This design was run with a modified .lib file in place of the original IHP SG13G2 PDK's. Gate delays, capacitances and power were changed (see the excerpt below), so these are not the results of the original IHP SG13G2. The PDK's .lef, .gds and wire RC files are unchanged.

File: src/rtl/fsm_seq_detect_pkg.sv
// Shared defaults and types for the serial pattern detectors.
// The optional match counter is enabled by defining FSM_MATCH_COUNT_EN.
package fsm_seq_detect_pkg;

    localparam int         DEF_N       = 4;
    localparam logic [3:0] DEF_PATTERN = 4'b1101;
    localparam int         DEF_COUNT_W = 8;

    typedef enum logic {
        MODE_NONOVERLAP = 1'b0,
        MODE_OVERLAP    = 1'b1
    } match_mode_e;

endpackage

File: src/rtl/fsm_seq_detect_sat_counter.sv
// Saturating up-counter with synchronous active-high reset; holds at all-ones.
// Used by the detectors when FSM_MATCH_COUNT_EN is defined.
module sat_counter #(
    parameter int WIDTH = 8
) (
    input  logic             clk,
    input  logic             reset,
    input  logic             inc,
    output logic [WIDTH-1:0] count
);

    logic [WIDTH-1:0] count_r;

    // Count register: increments on inc and sticks at the maximum value
    always_ff @(posedge clk) begin
        if (reset) begin
            count_r <= '0;
        end else if (inc && (count_r != {WIDTH{1'b1}})) begin
            count_r <= count_r + WIDTH'(1);
        end else begin
            count_r <= count_r;
        end
    end

    assign count = count_r;

endmodule

File: src/rtl/fsm_seq_detect.sv
// Parametrised Moore serial pattern detector with overlapping or non-overlapping matching.
// Defining FSM_MATCH_COUNT_EN adds a saturating match_count output.
module fsm_seq_detect
    import fsm_seq_detect_pkg::*;
#(
    parameter int           N       = DEF_N,
    parameter logic [N-1:0] PATTERN = N'(DEF_PATTERN),
    parameter bit           OVERLAP = 1'b1,
    parameter int           COUNT_W = DEF_COUNT_W
) (
    input  logic               clk,
    input  logic               reset,
    input  logic               en,
    input  logic               in,
    output logic               out
`ifdef FSM_MATCH_COUNT_EN
    ,
    output logic [COUNT_W-1:0] match_count
`endif
);

    localparam int               FILL_W    = $clog2(N + 1);
    localparam logic [FILL_W-1:0] FILL_FULL = FILL_W'(N);
    localparam match_mode_e      MODE      = OVERLAP ? MODE_OVERLAP : MODE_NONOVERLAP;

    if (N < 2) begin : g_bad_n
        $error("fsm_seq_detect: N must be at least 2");
    end
    if (COUNT_W < 1) begin : g_bad_count_w
        $error("fsm_seq_detect: COUNT_W must be at least 1");
    end

    logic [N-1:0]      hist_r;
    logic [N-1:0]      hist_n_s;
    logic [FILL_W-1:0] fill_r;
    logic [FILL_W-1:0] fill_inc_s;
    logic [FILL_W-1:0] fill_n_s;
    logic              hit_s;
    logic              out_n_s;
    logic              out_r;

    // Next-state: shift in the sample and decide whether this edge completes a match
    always_comb begin
        hist_n_s   = hist_r;
        fill_inc_s = fill_r;
        fill_n_s   = fill_r;
        hit_s      = 1'b0;
        if (en) begin
            hist_n_s = {hist_r[N-2:0], in};
            if (fill_r == FILL_FULL) begin
                fill_inc_s = FILL_FULL;
            end else begin
                fill_inc_s = fill_r + FILL_W'(1);
            end
            // fill gates the compare so a reset hist never counts as pattern bits
            hit_s = (fill_inc_s == FILL_FULL) && (hist_n_s == PATTERN);
            if (hit_s && (MODE == MODE_NONOVERLAP)) begin
                fill_n_s = '0;
            end else begin
                fill_n_s = fill_inc_s;
            end
        end else begin
            hist_n_s = hist_r;
            fill_n_s = fill_r;
        end
    end

    // Output decode: a single-cycle pulse per enabled match
    always_comb begin
        out_n_s = 1'b0;
        if (hit_s) begin
            out_n_s = 1'b1;
        end else begin
            out_n_s = 1'b0;
        end
    end

    // State register: reset dominates en and in
    always_ff @(posedge clk) begin
        if (reset) begin
            hist_r <= '0;
            fill_r <= '0;
            out_r  <= 1'b0;
        end else begin
            hist_r <= hist_n_s;
            fill_r <= fill_n_s;
            out_r  <= out_n_s;
        end
    end

    assign out = out_r;

`ifdef FSM_MATCH_COUNT_EN
    sat_counter #(
        .WIDTH (COUNT_W)
    ) u_match_count (
        .clk   (clk),
        .reset (reset),
        .inc   (hit_s),
        .count (match_count)
    );
`endif

endmodule

File: config.mk
export PLATFORM = ihp-sg13g2
export DESIGN_NAME = fsm_seq_detect
export DESIGN_NICKNAME = d
export VERILOG_FILES = /design/src/rtl/fsm_seq_detect_pkg.sv /design/src/rtl/fsm_seq_detect_sat_counter.sv /design/src/rtl/fsm_seq_detect.sv
export SDC_FILE = /design/constraint.sdc
export NUM_CORES = 1
export LEC_CHECK = 0
export BUFFER_PORTS_ARGS = -buffer_cell sg13g2_buf_4
export CAP_MARGIN = 10
export CORE_AREA = 18 18 81 84
export CTS_CLUSTER_DIAMETER = 40
export DETAILED_ROUTE_END_ITERATION = 12
export DIE_AREA = 0 0 99 102
export HOLD_SLACK_MARGIN = 0.08
export LIB_FILES = /design/modified/sg13g2_stdcell_typ_1p20V_25C.lib
export PLACE_DENSITY_LB_ADDON = 0.05
export SKIP_CTS_REPAIR_TIMING = 1
export SYNTH_ARGS = -nofsm -noshare
export SYNTH_HDL_FRONTEND = slang
export SYNTH_SLANG_ARGS = --single-unit
File: constraint.sdc
create_clock -name clk -period 3.1 [get_ports clk]
set_clock_uncertainty 0.1 [all_clocks]
set_input_delay 0.62 -clock clk [delete_from_list [all_inputs] [get_ports clk]]
set_output_delay 0.62 -clock clk [all_outputs]
set_load 0.02 [all_outputs]
File: ihp-sg13g2_excerpts/config.mk
# Some lines of ihp-sg13g2/config.mk
# A value set with ?= is a default, which the design's own settings replace.
export DONT_USE_CELLS += \
sg13g2_lgcp_1 \
sg13g2_sighold \
sg13g2_slgcp_1 \
sg13g2_dfrbp_2
export CORE_MARGIN ?= 17.5
export PLACE_DENSITY ?= 0.65
export MIN_ROUTING_LAYER    ?= Metal2
export MAX_ROUTING_LAYER    ?= Metal5
File: ihp-sg13g2_excerpts/tech.lef
# Some lines of ihp-sg13g2/lef/sg13g2_tech.lef
LAYER Metal1
  TYPE ROUTING ;
  DIRECTION HORIZONTAL ;
  PITCH 0.42 ;
  WIDTH 0.16 ;
END Metal1
LAYER Metal2
  TYPE ROUTING ;
  DIRECTION VERTICAL ;
  PITCH 0.48 ;
  WIDTH 0.20 ;
END Metal2
LAYER Metal3
  TYPE ROUTING ;
  DIRECTION HORIZONTAL ;
  PITCH 0.42 ;
  WIDTH 0.20 ;
END Metal3
LAYER Metal4
  TYPE ROUTING ;
  DIRECTION VERTICAL ;
  PITCH 0.48 ;
  WIDTH 0.20 ;
END Metal4
LAYER Metal5
  TYPE ROUTING ;
  DIRECTION HORIZONTAL ;
  PITCH 0.42 ;
  WIDTH 0.20 ;
END Metal5
# Some lines of ihp-sg13g2/lef/sg13g2_stdcell.lef
SITE CoreSite
  CLASS CORE ;
  SIZE 0.48 BY 3.78 ;
END CoreSite
File: ihp-sg13g2_excerpts/setRC.tcl
# Some lines of ihp-sg13g2/setRC.tcl
# kohm/um and pF/um, for estimates until the routed wires are extracted.
set_layer_rc -layer Metal2 -resistance 2.53519E-03 -capacitance 1.69121E-04
set_layer_rc -layer Metal3 -resistance 1.54329E-03 -capacitance 1.82832E-04
set_layer_rc -layer Metal4 -resistance 6.31424E-04 -capacitance 1.66454E-04
set_layer_rc -layer Metal5 -resistance 6.84051E-04 -capacitance 8.57431E-05
set_wire_rc -signal -resistance 2.07259E-03 -capacitance 1.73072E-04
set_wire_rc -clock -resistance 2.48603E-03 -capacitance 1.44812E-04
File: ihp-sg13g2_excerpts/modified/cells.lib
/* modified .lib (not the original values) */
/* Excerpt of the modified library that the flow read. It holds, for a selection of cell families,
   the type with the most instances after synthesis of run 1. Some cells of the worst setup path
   after layout of run 1 are included. Delay tables are given for some arcs of that path, cut to the
   rows and columns near its slews and loads. The other tables are samples, cut to their first index
   points. Everything else is left out. */
/* /design/modified/sg13g2_stdcell_typ_1p20V_25C.lib (modified) */
library (sg13g2_stdcell_typ_1p20V_25C) {
  delay_model : table_lookup;
  capacitive_load_unit (1,pf);
  leakage_power_unit : "1pW";
  time_unit : "1ns";
  voltage_unit : "1V";
  nom_voltage : 1.2;
  power_lut_template (POWER_7x7ds1) {
    variable_1 : input_transition_time;
    variable_2 : total_output_net_capacitance;
  }
  lu_table_template (TIMING_DELAY_7x7ds1) {
    variable_1 : input_net_transition;
    variable_2 : total_output_net_capacitance;
  }
  power_lut_template (passive_POWER_7x1ds1) {
    variable_1 : input_transition_time;
  }
  cell (sg13g2_a21oi_1) {
    area : 9.072;
    cell_leakage_power : 236.967;
    pin (Y) {
      direction : "output";
      function : "!((A1*A2)+B1)";
      timing () {
        related_pin : "A1";
        timing_sense : negative_unate;
        timing_type : combinational;
        cell_rise (TIMING_DELAY_7x7ds1) {
          index_1 ("0.0186, 0.0966, 0.174");
          index_2 ("0.001, 0.0234, 0.039");
          values ( \
            "0.0708344, 0.269842, 0.405791", \
            "0.109698, 0.318855, 0.455445", \
            "0.130972, 0.360063, 0.498391" \
          );
        }
      }
      internal_power () {
        related_pin : "B1";
        rise_power (POWER_7x7ds1) {
          index_1 ("0.0186, 0.0966, 0.174");
          index_2 ("0.001, 0.0234");
          values ( \
            "0.00196225, 0.00235377", \
            "0.00191024, 0.00213601", \
            "0.00204499, 0.00206903" \
          );
        }
      }
    }
    pin (A1) {
      direction : "input";
      capacitance : 0.00337559;
    }
    pin (A2) {
      direction : "input";
      capacitance : 0.00341543;
    }
    pin (B1) {
      direction : "input";
      capacitance : 0.00322368;
    }
  }
  cell (sg13g2_buf_1) {
    area : 7.2576;
    pin (X) {
      direction : "output";
      function : "A";
      timing () {
        related_pin : "A";
        timing_sense : positive_unate;
        timing_type : combinational;
        cell_rise (TIMING_DELAY_7x7ds1) {
          index_1 ("0.0186, 0.0966");
          index_2 ("0.001, 0.0234, 0.039, 0.0648");
          values ( \
            "0.0834975, 0.193729, 0.266937, 0.387776", \
            "0.139397, 0.250703, 0.32403, 0.444679" \
          );
        }
      }
    }
    pin (A) {
      direction : "input";
      capacitance : 0.00258026;
    }
  }
  cell (sg13g2_buf_4) {
    area : 14.5152;
    pin (X) {
      direction : "output";
      function : "A";
      timing () {
        related_pin : "A";
        timing_sense : positive_unate;
        timing_type : combinational;
        cell_rise (TIMING_DELAY_7x7ds1) {
          index_1 ("0.0186, 0.0966, 0.174");
          index_2 ("0.001, 0.0936");
          values ( \
            "0.119049, 0.246073", \
            "0.189104, 0.318115", \
            "0.238676, 0.371841" \
          );
        }
      }
    }
    pin (A) {
      direction : "input";
      capacitance : 0.00422045;
    }
  }
  cell (sg13g2_buf_8) {
    area : 23.5872;
    cell_leakage_power : 942.058;
    pin (X) {
      direction : "output";
      function : "A";
    }
    pin (A) {
      direction : "input";
      capacitance : 0.00976499;
    }
  }
  cell (sg13g2_dfrbpq_1) {
    area : 48.9888;
    cell_leakage_power : 1021.03;
    pin (Q) {
      direction : "output";
      function : "IQ";
      timing () {
        related_pin : "CLK";
        timing_sense : non_unate;
        timing_type : rising_edge;
        cell_rise (TIMING_DELAY_7x7ds1) {
          index_1 ("0.0186, 0.0966, 0.174");
          index_2 ("0.001, 0.0234, 0.039");
          values ( \
            "0.17038, 0.241496, 0.28871", \
            "0.211332, 0.283075, 0.330416", \
            "0.239312, 0.310923, 0.358251" \
          );
        }
      }
    }
    pin (CLK) {
      direction : "input";
      capacitance : 0.00243732;
      internal_power () {
        rise_power (passive_POWER_7x1ds1) {
          index_1 ("0.0186, 0.0966, 0.174");
          values ( \
            "0.0181168, 0.0174832, 0.0175265" \
          );
        }
      }
    }
    pin (D) {
      direction : "input";
      capacitance : 0.00124927;
    }
    pin (RESET_B) {
      direction : "input";
      capacitance : 0.00447626;
    }
    ff (IQ,IQN) {
      clear : "RESET_B'";
      clocked_on : "CLK";
      next_state : "D";
    }
  }
  cell (sg13g2_mux2_1) {
    area : 18.144;
    cell_leakage_power : 534.556;
    pin (X) {
      direction : "output";
      function : "(!S*A0)+(S*A1)";
      timing () {
        related_pin : "A0";
        timing_sense : positive_unate;
        timing_type : combinational;
        cell_rise (TIMING_DELAY_7x7ds1) {
          index_1 ("0.0186, 0.0966");
          index_2 ("0.001, 0.0234");
          values ( \
            "0.118977, 0.225328", \
            "0.172459, 0.279311" \
          );
        }
      }
    }
    pin (A0) {
      direction : "input";
      capacitance : 0.00286397;
    }
    pin (A1) {
      direction : "input";
      capacitance : 0.00297115;
    }
    pin (S) {
      direction : "input";
      capacitance : 0.00520182;
    }
  }
  cell (sg13g2_nand2_1) {
    area : 7.2576;
    pin (Y) {
      direction : "output";
      function : "!(A*B)";
      timing () {
        related_pin : "A";
        timing_sense : negative_unate;
        timing_type : combinational;
        cell_fall (TIMING_DELAY_7x7ds1) {
          index_1 ("0.0966, 0.174, 0.3294");
          index_2 ("0.001, 0.0234");
          values ( \
            "0.0608709, 0.190439", \
            "0.0756386, 0.231378", \
            "0.0958341, 0.295728" \
          );
        }
      }
    }
    pin (A) {
      direction : "input";
      capacitance : 0.00366513;
    }
    pin (B) {
      direction : "input";
      capacitance : 0.00378221;
    }
  }
  cell (sg13g2_nand2b_1) {
    area : 9.072;
    cell_leakage_power : 279.101;
    pin (Y) {
      direction : "output";
      function : "!(!A_N*B)";
      internal_power () {
        related_pin : "B";
        rise_power (POWER_7x7ds1) {
          index_1 ("0.0186, 0.0966");
          index_2 ("0.001, 0.0234, 0.039");
          values ( \
            "0.00323896, 0.0034817, 0.00344017", \
            "0.0030096, 0.00327259, 0.00331089" \
          );
        }
      }
    }
    pin (A_N) {
      direction : "input";
      capacitance : 0.00284757;
    }
    pin (B) {
      direction : "input";
      capacitance : 0.00384222;
    }
  }
  cell (sg13g2_nor2_1) {
    area : 7.2576;
    cell_leakage_power : 191.553;
    pin (Y) {
      direction : "output";
      function : "!(A+B)";
    }
    pin (A) {
      direction : "input";
      capacitance : 0.00383126;
    }
    pin (B) {
      direction : "input";
      capacitance : 0.00367802;
    }
  }
  cell (sg13g2_nor4_2) {
    area : 21.7728;
    pin (Y) {
      direction : "output";
      function : "!(A+B+C+D)";
      timing () {
        related_pin : "C";
        timing_sense : negative_unate;
        timing_type : combinational;
        cell_rise (TIMING_DELAY_7x7ds1) {
          index_1 ("0.0966, 0.174, 0.3294");
          index_2 ("0.001, 0.0468");
          values ( \
            "0.210752, 0.718511", \
            "0.239876, 0.762958", \
            "0.28165, 0.85302" \
          );
        }
      }
    }
    pin (A) {
      direction : "input";
      capacitance : 0.00725619;
    }
    pin (B) {
      direction : "input";
      capacitance : 0.00720362;
    }
    pin (C) {
      direction : "input";
      capacitance : 0.0071468;
    }
    pin (D) {
      direction : "input";
      capacitance : 0.0069728;
    }
  }
  cell (sg13g2_tiehi) {
    area : 7.2576;
    cell_leakage_power : 90.0025;
    pin (L_HI) {
      direction : "output";
      function : "1";
    }
  }
  cell (sg13g2_xor2_1) {
    area : 14.5152;
    cell_leakage_power : 338.215;
    pin (X) {
      direction : "output";
      function : "(A^B)";
      timing () {
        related_pin : "A";
        timing_sense : non_unate;
        timing_type : combinational;
        cell_rise (TIMING_DELAY_7x7ds1) {
          index_1 ("0.0186, 0.0966");
          index_2 ("0.001, 0.0234, 0.039");
          values ( \
            "0.0728205, 0.236427, 0.348481", \
            "0.108301, 0.277471, 0.389889" \
          );
        }
      }
    }
    pin (A) {
      direction : "input";
      capacitance : 0.00586018;
    }
    pin (B) {
      direction : "input";
      capacitance : 0.00523832;
    }
  }
}
(results with the modified .lib)
The excerpt's cells in the synthesized netlist of run 1
Instances and area: dfrbpq_1 (count 7, area 342.9 um^2); nand2b_1 (count 7, area 63.5 um^2); a21oi_1 (count 4, area 36.3 um^2); nand2_1 (count 4, area 29.0 um^2); xor2_1 (count 2, area 29.0 um^2); nor2_1 (count 2, area 14.5 um^2); buf_8 (count 1, area 23.6 um^2); nor4_2 (count 1, area 21.8 um^2); mux2_1 (count 1, area 18.1 um^2); tiehi (count 1, area 7.3 um^2); types not in the excerpt (3) (count 3, area 36.3 um^2); all cells (count 33, area 622.3 um^2).

Cell delays on the worst setup path of the routed design of run 1
With extracted wires. A load is pins plus wire; the timer also models wire resistance, so a delay can differ from the table's value at that load.

Path kind: input to register. Input arrival: 0.6200 ns.

Arcs: buf_4 (arc A to X, edge in and out rise to rise, input wire delay 0.0001 ns, input transition 0.0001 ns, fanout 5, output load 0.0241 pF, cell delay 0.1339 ns); buf_1 (arc A to X, edge in and out rise to rise, input wire delay 0.0003 ns, input transition 0.0654 ns, fanout 6, output load 0.0279 pF, cell delay 0.2487 ns); nand2_1 (arc A to Y, edge in and out rise to fall, input wire delay 0.0004 ns, input transition 0.2008 ns, fanout 2, output load 0.0123 pF, cell delay 0.1613 ns); nor4_2 (arc C to Y, edge in and out fall to rise, input wire delay 0.0001 ns, input transition 0.1266 ns, fanout 1, output load 0.0022 pF, cell delay 0.2359 ns).

Arrival: 1.4007 ns. Data required time: 3.0980 ns. Path slack: 1.6973 ns.

(results with the modified .lib)
==> results of run 1 <==
layout make-up:
class	instances	area (um^2)
fill	299	3270
sequential	7	343
multi-input combinational	24	249
timing repair buffer	5	65.3
tie	7	50.8
clock buffer	4	34.5
worst max-delay path: cells and delay by family:
kind          cells  cell delay (ps)
buf+inv           2              380
simple gates      2              400
logic make-up after synthesis:
family                 count (synthesis)
buffers and inverters                  1
other                                  1
AND/OR/NAND/NOR                       17
flip-flops                             7
AO/OA/AOI/OAI                          4
XOR/XNOR                               2
multiplexers                           1
through the flow:
step	area [um^2]	std cells
after CTS	742	47
after detailed placement	708	43
after global routing	742	47
after global placement	708	43
after floorplan	666	39
final	742	47
routing by layer:
metal,track usage,up-vias
Metal5,0,-
Metal1,-,133
Metal2,0.0390,96
Metal4,0,0
Metal3,0.0227,0
flip-flops by register name (all words and copies together) (netlist names):
register and count:
out 1, fill_r 3, hist_r 3
power breakdown:
part	switching [W]	total [W]	internal [W]
Clock	0.0000203	0.0000568	0.0000362
Sequential	0.00000230	0.000206	0.000204
Combinational	0.00000489	0.0000144	0.00000950
Total	0.0000275	0.000278	0.000250
placed cells by master, fill, tap and decap left out:
master / count
nand2b_1: 7
dfrbpq_1: 7
tiehi: 7
nand2_1: 4
a21oi_1: 4
buf_4: 4
buf_2: 3
xor2_1: 2
nor2_1: 2
buf_1: 2
nand3_1: 1
nand2b_2: 1
mux2_1: 1
nor4_2: 1
nand3b_1: 1
worst min path at each step:
stage	slack, ps	to	from
2_1_floorplan	230	hist_r[1]	hist_r[0]
3_3_place_gp	270	hist_r[2]	hist_r[2]
3_5_place_dp	270	hist_r[2]	hist_r[2]
4_1_cts	300	hist_r[2]	hist_r[2]
5_1_grt	320	hist_r[2]	hist_r[2]
6_report	290	hist_r[2]	hist_r[2]
cell usage after synthesis (all sizes together):
| cell | count | share of area |
|---|---|---|
| nand2b | 8 | 0.13 |
| dfrbpq | 7 | 0.55 |
| a21oi | 4 | 0.058 |
| nand2 | 4 | 0.047 |
| nor2 | 2 | 0.023 |
| xor2 | 2 | 0.047 |
| buf | 1 | 0.038 |
| mux2 | 1 | 0.029 |
| nand3 | 1 | 0.015 |
| nand3b | 1 | 0.020 |
| nor4 | 1 | 0.035 |
| tiehi | 1 | 0.012 |
==> results_dict.tcl, run 1 <==
set metrics [dict create \
    status "finished clean" \
    insertedDiodeCount 0 \
    grt_overflow 0 \
    vdd_drop_max_mv 0.703 \
    maxSlewViolCount 0 \
    timing.hold.ws_ps 290 \
    wl_metal4_um 0 \
    crit_chain "buf_4 -> buf_1 -> nand2_1 -> nor4_2" \
    slew_headroom 0.920 \
    final_nets 52 \
    vias 229 \
    seq_area_frac_synth 0.551 \
    synth_xor_area_frac 0.0466 \
    netlist_area_um2 622 \
    clkSinkCount 7 \
    area_growth_pct 19.2 \
    hold_violations 0 \
    clock_latency_ps 270 \
    gp_congestion 0.455 \
    ant_nets 0 \
    setup_viol 0 \
    drc 0 \
    synth_compound_area_frac 0.0583 \
    clockBufferDepth 2 \
    cp.arrival_ps 1400 \
    rsz0062_at_grt "false" \
    routed.top_layer "Metal3" \
    dieWidth_um 99 \
    first_iter_violations 26 \
    required_ps 3100 \
    cts-root-buf "buf_2" \
    synth_comb_area_leader "simple AND/OR/NAND/NOR gates" \
    initial_core_util 0.155 \
    cellLeakagePower_nw 320 \
    cap_violations 0 \
    reg2reg_to "out" \
    ff2ff_path_depth 3 \
    pin_count 5 \
    numCtsBuffers 3 \
    die_h_um 102 \
    power_density_mw_per_mm2 374 \
    grt_pass1_wl_um 1410 \
    wl_per_cell_um 19.6 \
    clk_pin_slew_ps 80 \
    crit_path_end_kind "flop" \
    hold_path_class "flop to flop" \
    crit_fanout 6 \
    syn_inst 33 \
    slowest_stage "buf_1" \
    cts_tree "done" \
    grt_pass1_vias 219 \
    hold_depth 2 \
    crit_path_start "en" \
    tap_cells 0 \
    grt_start_max_net_pins 8 \
    tns_ps 0 \
    max_clock_freq_mhz 713 \
    final_layout_size_suffix_gt1_frac 0.191 \
    reg2reg_from "fill_r[1]" \
    fin_util 0.185 \
    port_buffers 4 \
    core_mm2 0.00401 \
    cts_max_level 1 \
    dr_wl_metal3_um 419 \
    antenna_found_initial 0 \
    routed_wl_um 923 \
    die_area_mm2 0.0101 \
    drv_fanout 0 \
    yosys_warnings 1 \
    avgSynthCellArea_um2 18.9 \
    crit_type "primary input to flop" \
    synth-seq-cells 7 \
    grt_usage 0.0150 \
    critPathLaunchType "primary input" \
    endpoint "out" \
    place_ws_ps 1420 \
    synthDistinctLibCells 13 \
    cpPeakStageDelay_ps 250 \
    period_needed_ps 1400 \
    ff2ff_setup_slack_ps 1940 \
    setup_slack_ps 1700 \
    synth-simple-area-share 0.265 \
    synthMuxAreaShare 0.0292 \
    finalCritPeriodShare 0.452 \
    vias_per_cell 4.87 \
    dp_hpwl_um 706 \
    rows 17 \
    power_w 0.000278 \
    worst_slew_pin_slew_ps 201 \
    wl_metal2_um 503 \
    dr.pass1.iters 2 \
]
Note: power is estimated with default switching activity, not from simulation.
==> inputs of run 2 (changes only) <==
Clock period 3.1 ns to 1.4 ns, I/O delays scaled along.
(results with the modified .lib)
==> run 2 against run 1 <==
Net effect:
- first-iteration DRC count down 73%
- die area unchanged
- clock power up 120%
- combinational power up 120%
- count of clock-buffer cells in the layout unchanged
- utilization unchanged
- sequential share of layout area unchanged
- global-route usage up 0.20 points
- setup slack worse by 1500 ps
- non-clock buffer count unchanged
- hold slack worse by 130 ps
- via count up 2.6%
- largest cell class unchanged
- critical path type is now flop to flop
==> results_dict.tcl, run 2 (same netlist as run 1, synthesis figures left out) <==
set metrics [dict create \
    grt_usage 0.0170 \
    regArea_um2 343 \
    power_density_mw_per_mm2 828 \
    required_ps 1380 \
    maxSlewViolCount 0 \
    clockBufferDepth 2 \
    cap_violations 0 \
    hold_violations 0 \
    finalCritPeriodShare 0.832 \
    numCtsBuffers 3 \
    cp.arrival_ps 1150 \
    insertedDiodeCount 0 \
    grt_overflow 0 \
    final_layout_size_suffix_gt1_frac 0.191 \
    die_h_um 102 \
    vias 235 \
    rows 17 \
    critPathLaunchType "flop" \
    drc 0 \
    dr_wl_metal3_um 463 \
    core_mm2 0.00401 \
    slew_headroom 0.931 \
    wl_metal4_um 0 \
    cts_max_level 1 \
    clock_latency_ps 270 \
    max_clock_freq_mhz 858 \
    fin_util 0.185 \
    area_growth_pct 19.2 \
    dr.pass1.iters 2 \
    worst_slew_pin_slew_ps 172 \
    gp_congestion 0.455 \
    cellLeakagePower_nw 317 \
    antenna_found_initial 0 \
    fin_area_um2 742 \
    wl_metal2_um 511 \
    final_nets 52 \
    grt_pass1_wl_um 1640 \
    crit_path_end_kind "flop" \
    pin_count 5 \
    grt_start_max_net_pins 8 \
    cpPeakStageDelay_ps 260 \
    routed_wl_um 974 \
    first_iter_violations 7 \
    cts-root-buf "buf_2" \
    final_cell_mix "nand2b_1 (7), dfrbpq_1 (7), tiehi (7)" \
    cts_tree "done" \
    ant_nets 0 \
    wl_per_cell_um 20.7 \
    dp_hpwl_um 755 \
    status "finished clean" \
    setup_viol 0 \
    crit_fanout 4 \
    tap_cells 0 \
    place_area_um2 708 \
    clkSinkCount 7 \
    vias_per_cell 5.00 \
    multiInputGateArea_um2 249 \
    initial_core_util 0.155 \
    crit_chain "nand2b_2 -> mux2_1 -> nor4_2" \
    vdd_drop_max_mv 1.52 \
    nFillCells 304 \
    port_buffers 4 \
    slowest_stage "dfrbpq_1" \
    power_w 0.000614 \
    clk_pin_slew_ps 90 \
    rsz0062_at_grt "false" \
    place_ws_ps 245 \
    dieWidth_um 99 \
    setup_slack_ps 235 \
    crit_type "flop to flop" \
    period_needed_ps 1170 \
    grt_pass1_vias 256 \
    hold_path_class "primary input to flop" \
    drv_fanout 0 \
    tns_ps 0 \
    die_area_mm2 0.0101 \
]
[run 2: cell counts in the layout (fill, tap and decap cells not counted)]
Identical to the previous run, type by type.
[run 2: cell type report]
class	instances	area share
flip-flops and latches	7	0.462
repair buffers	5	0.0880
clock buffers	4	0.0465
multi-input cells	24	0.335
tie cells	7	0.0685
[run 2: routing by layer]
metal | vias to the layer above | global-route usage | share of wire
Metal5 | - | 0 | 0
Metal4 | 0 | 0 | 0
Metal3 | 0 | 0.0275 | 0.48
Metal2 | 101 | 0.0418 | 0.52
Metal1 | 134 | - | -
[run 2: per-stage QoR]
step | hold slack [ps] | cells
after floorplan | 235 | 39
after global placement | 275 | 43
after detailed placement | 280 | 43
after CTS | 153 | 47
after global routing | 151 | 47
final | 157 | 47
[run 2: final timing paths]
path / start / to / slack, ps / cells after the start
hold reg to reg: hist_r[0] / hist_r[1] / 300 / 2
setup reg to reg: fill_r[1] / out / 230 / 3
hold / removal: reset / hist_r[0] / 160 / 2
setup / recovery: fill_r[1] / out / 230 / 3
[run 2: power breakdown]
part           total [W]  switching, W  internal, W
combinational  0.0000323     0.0000113    0.0000210
sequential      0.000457    0.00000503     0.000452
clock           0.000126     0.0000449    0.0000804
total           0.000614     0.0000612     0.000553
[run 2: worst max-delay path, delay by kind of cell, from the launching register on]
kind	cells	cell delay, ps
and+or+nand+nor	2	410
DFF	1	260
muxes	1	220
==> inputs of run 3 (changes only) <==
Clock period 1.4 ns to 1 ns, I/O delays scaled along.
(results with the modified .lib)
==> run 3 against run 2 <==
Net effect:
- the run now ends with setup timing unresolved
- count of clock-buffer cells in the layout stayed put
- total power grew 41%
- hold slack lost 110 ps
- register-to-register slack worse by 260 ps
- utilization grew 0.91 points
- final area up 4.9%
- global-route usage fell by 0.14 points
- sequential power rose by 40%
- combinational power rose by 54%
- via count is 0.85% lower
- sequential cell count unchanged
- clock power is 38% higher
- largest cell class unchanged
==> results_dict.tcl, run 3 (same netlist as run 1, synthesis figures left out) <==
set metrics [dict create \
    crit_fanout 4 \
    nFillCells 292 \
    cts_tree "done" \
    maxSlewViolCount 0 \
    grt_pass1_wl_um 1550 \
    reg2reg_from "fill_r[1]" \
    grt_start_max_net_pins 9 \
    initial_core_util 0.155 \
    area_growth_pct 25.1 \
    ant_nets 0 \
    slew_headroom 0.934 \
    violations "setup timing" \
    hold_path_class "primary input to flop" \
    final_layout_size_suffix_gt1_frac 0.240 \
    numCtsBuffers 3 \
    reg2reg_to "out" \
    clk_pin_slew_ps 80 \
    min_from "reset" \
    grt_pass1_vias 270 \
    cp.arrival_ps 1020 \
    grt_usage 0.0156 \
    drc 0 \
    antenna_found_initial 0 \
    routed_wl_um 905 \
    finalCritPeriodShare 1.02 \
    insertedDiodeCount 0 \
    cellLeakagePower_nw 318 \
    die_area_mm2 0.0101 \
    fin_util 0.194 \
    clock_latency_ps 270 \
    die_h_um 102 \
    gp_congestion 0.455 \
    worst_slew_pin_slew_ps 165 \
    critPathLaunchType "flop" \
    cts_max_level 1 \
    timing.hold.ws_ps 51.0 \
    setup_viol 1 \
    tap_cells 0 \
    final_cell_mix "nand2b_1 (7), tiehi (7), dfrbpq_1 (5)" \
    first_iter_violations 7 \
    min_to "hist_r[1]" \
    final_nets 55 \
    cts-root-buf "buf_2" \
    pin_count 5 \
    clkSinkCount 7 \
    drv_fanout 0 \
    crit_path_end_kind "flop" \
    vias 233 \
    core_mm2 0.00401 \
    max_clock_freq_mhz 979 \
    ff2ff_path_depth 3 \
    clockBufferDepth 2 \
    cap_violations 0 \
    status "finished with violations" \
    grt_overflow 0 \
    setup_slack_ps -21.5 \
    hold_violations 0 \
    dr.pass1.iters 2 \
    ff2ff_setup_slack_ps -20 \
    port_buffers 4 \
    wl_per_cell_um 18.1 \
    required_ps 1000 \
    crit_type "flop to flop" \
    rsz0062_at_grt "true" \
    vdd_drop_max_mv 4.03 \
    period_needed_ps 1020 \
    vias_per_cell 4.66 \
    dieWidth_um 99 \
    power_density_mw_per_mm2 1110 \
    hold_depth 2 \
    rows 17 \
]
run 3: changes by cell type in the layout (fill, tap and decap cells not counted), sizes merged:
cell  previous run  this run
buf              9        12
run 3: routing by layer:
metal   share of wire  vias up  routed length [um]  global-route usage
Metal5              0        -                   0                   0
Metal4              0        0                   0                   0
Metal3           0.51        0                 462              0.0301
Metal2           0.49       94                 442              0.0324
Metal1              -      139                   -                   -
run 3: cell type report:
cell class | instances | area, um^2 | area share
sequential | 7 | 347 | 0.445
timing repair buffer | 8 | 98.0 | 0.126
clock buffer | 4 | 34.5 | 0.0443
multi-input combinational | 24 | 249 | 0.319
tie | 7 | 50.8 | 0.0653
run 3: power breakdown:
part | switching [W] | internal [W] | total [W]
logic | 0.0000164 | 0.0000332 | 0.0000496
registers | 0.00000659 | 0.000636 | 0.000642
clock network | 0.0000614 | 0.000112 | 0.000174
run 3: worst max path at each step:
stage	cells after the start	slack, ps	start	to
floorplan	3	50	fill_r[1]	out
global placement	2	1	fill_r[0]	out
detailed placement	3	-20	fill_r[1]	out
CTS	3	-50	fill_r[1]	out
global route	3	-120	fill_r[1]	out
finish	3	-20	fill_r[1]	out
run 3: critical path, stage by stage (launching register included):
cell	delay, ps
dfrbpq_2	240
nand2b_2	130
mux2_1	220
nor4_2	170
run 3: stage by stage:
stage	total power [W]	area (um^2)	TNS [ps]	setup slack (ps)	cells
6_report	0.000866	778	-21.5	-21.5	50
4_1_cts	0.000872	766	-49.5	-49.5	50
3_5_place_dp	0.000703	731	-24.6	-15.4	46
3_3_place_gp	0.000702	731	0	0.958	46
2_1_floorplan	0.000687	666	0	52.1	39
5_1_grt	0.000898	778	-129	-117	50
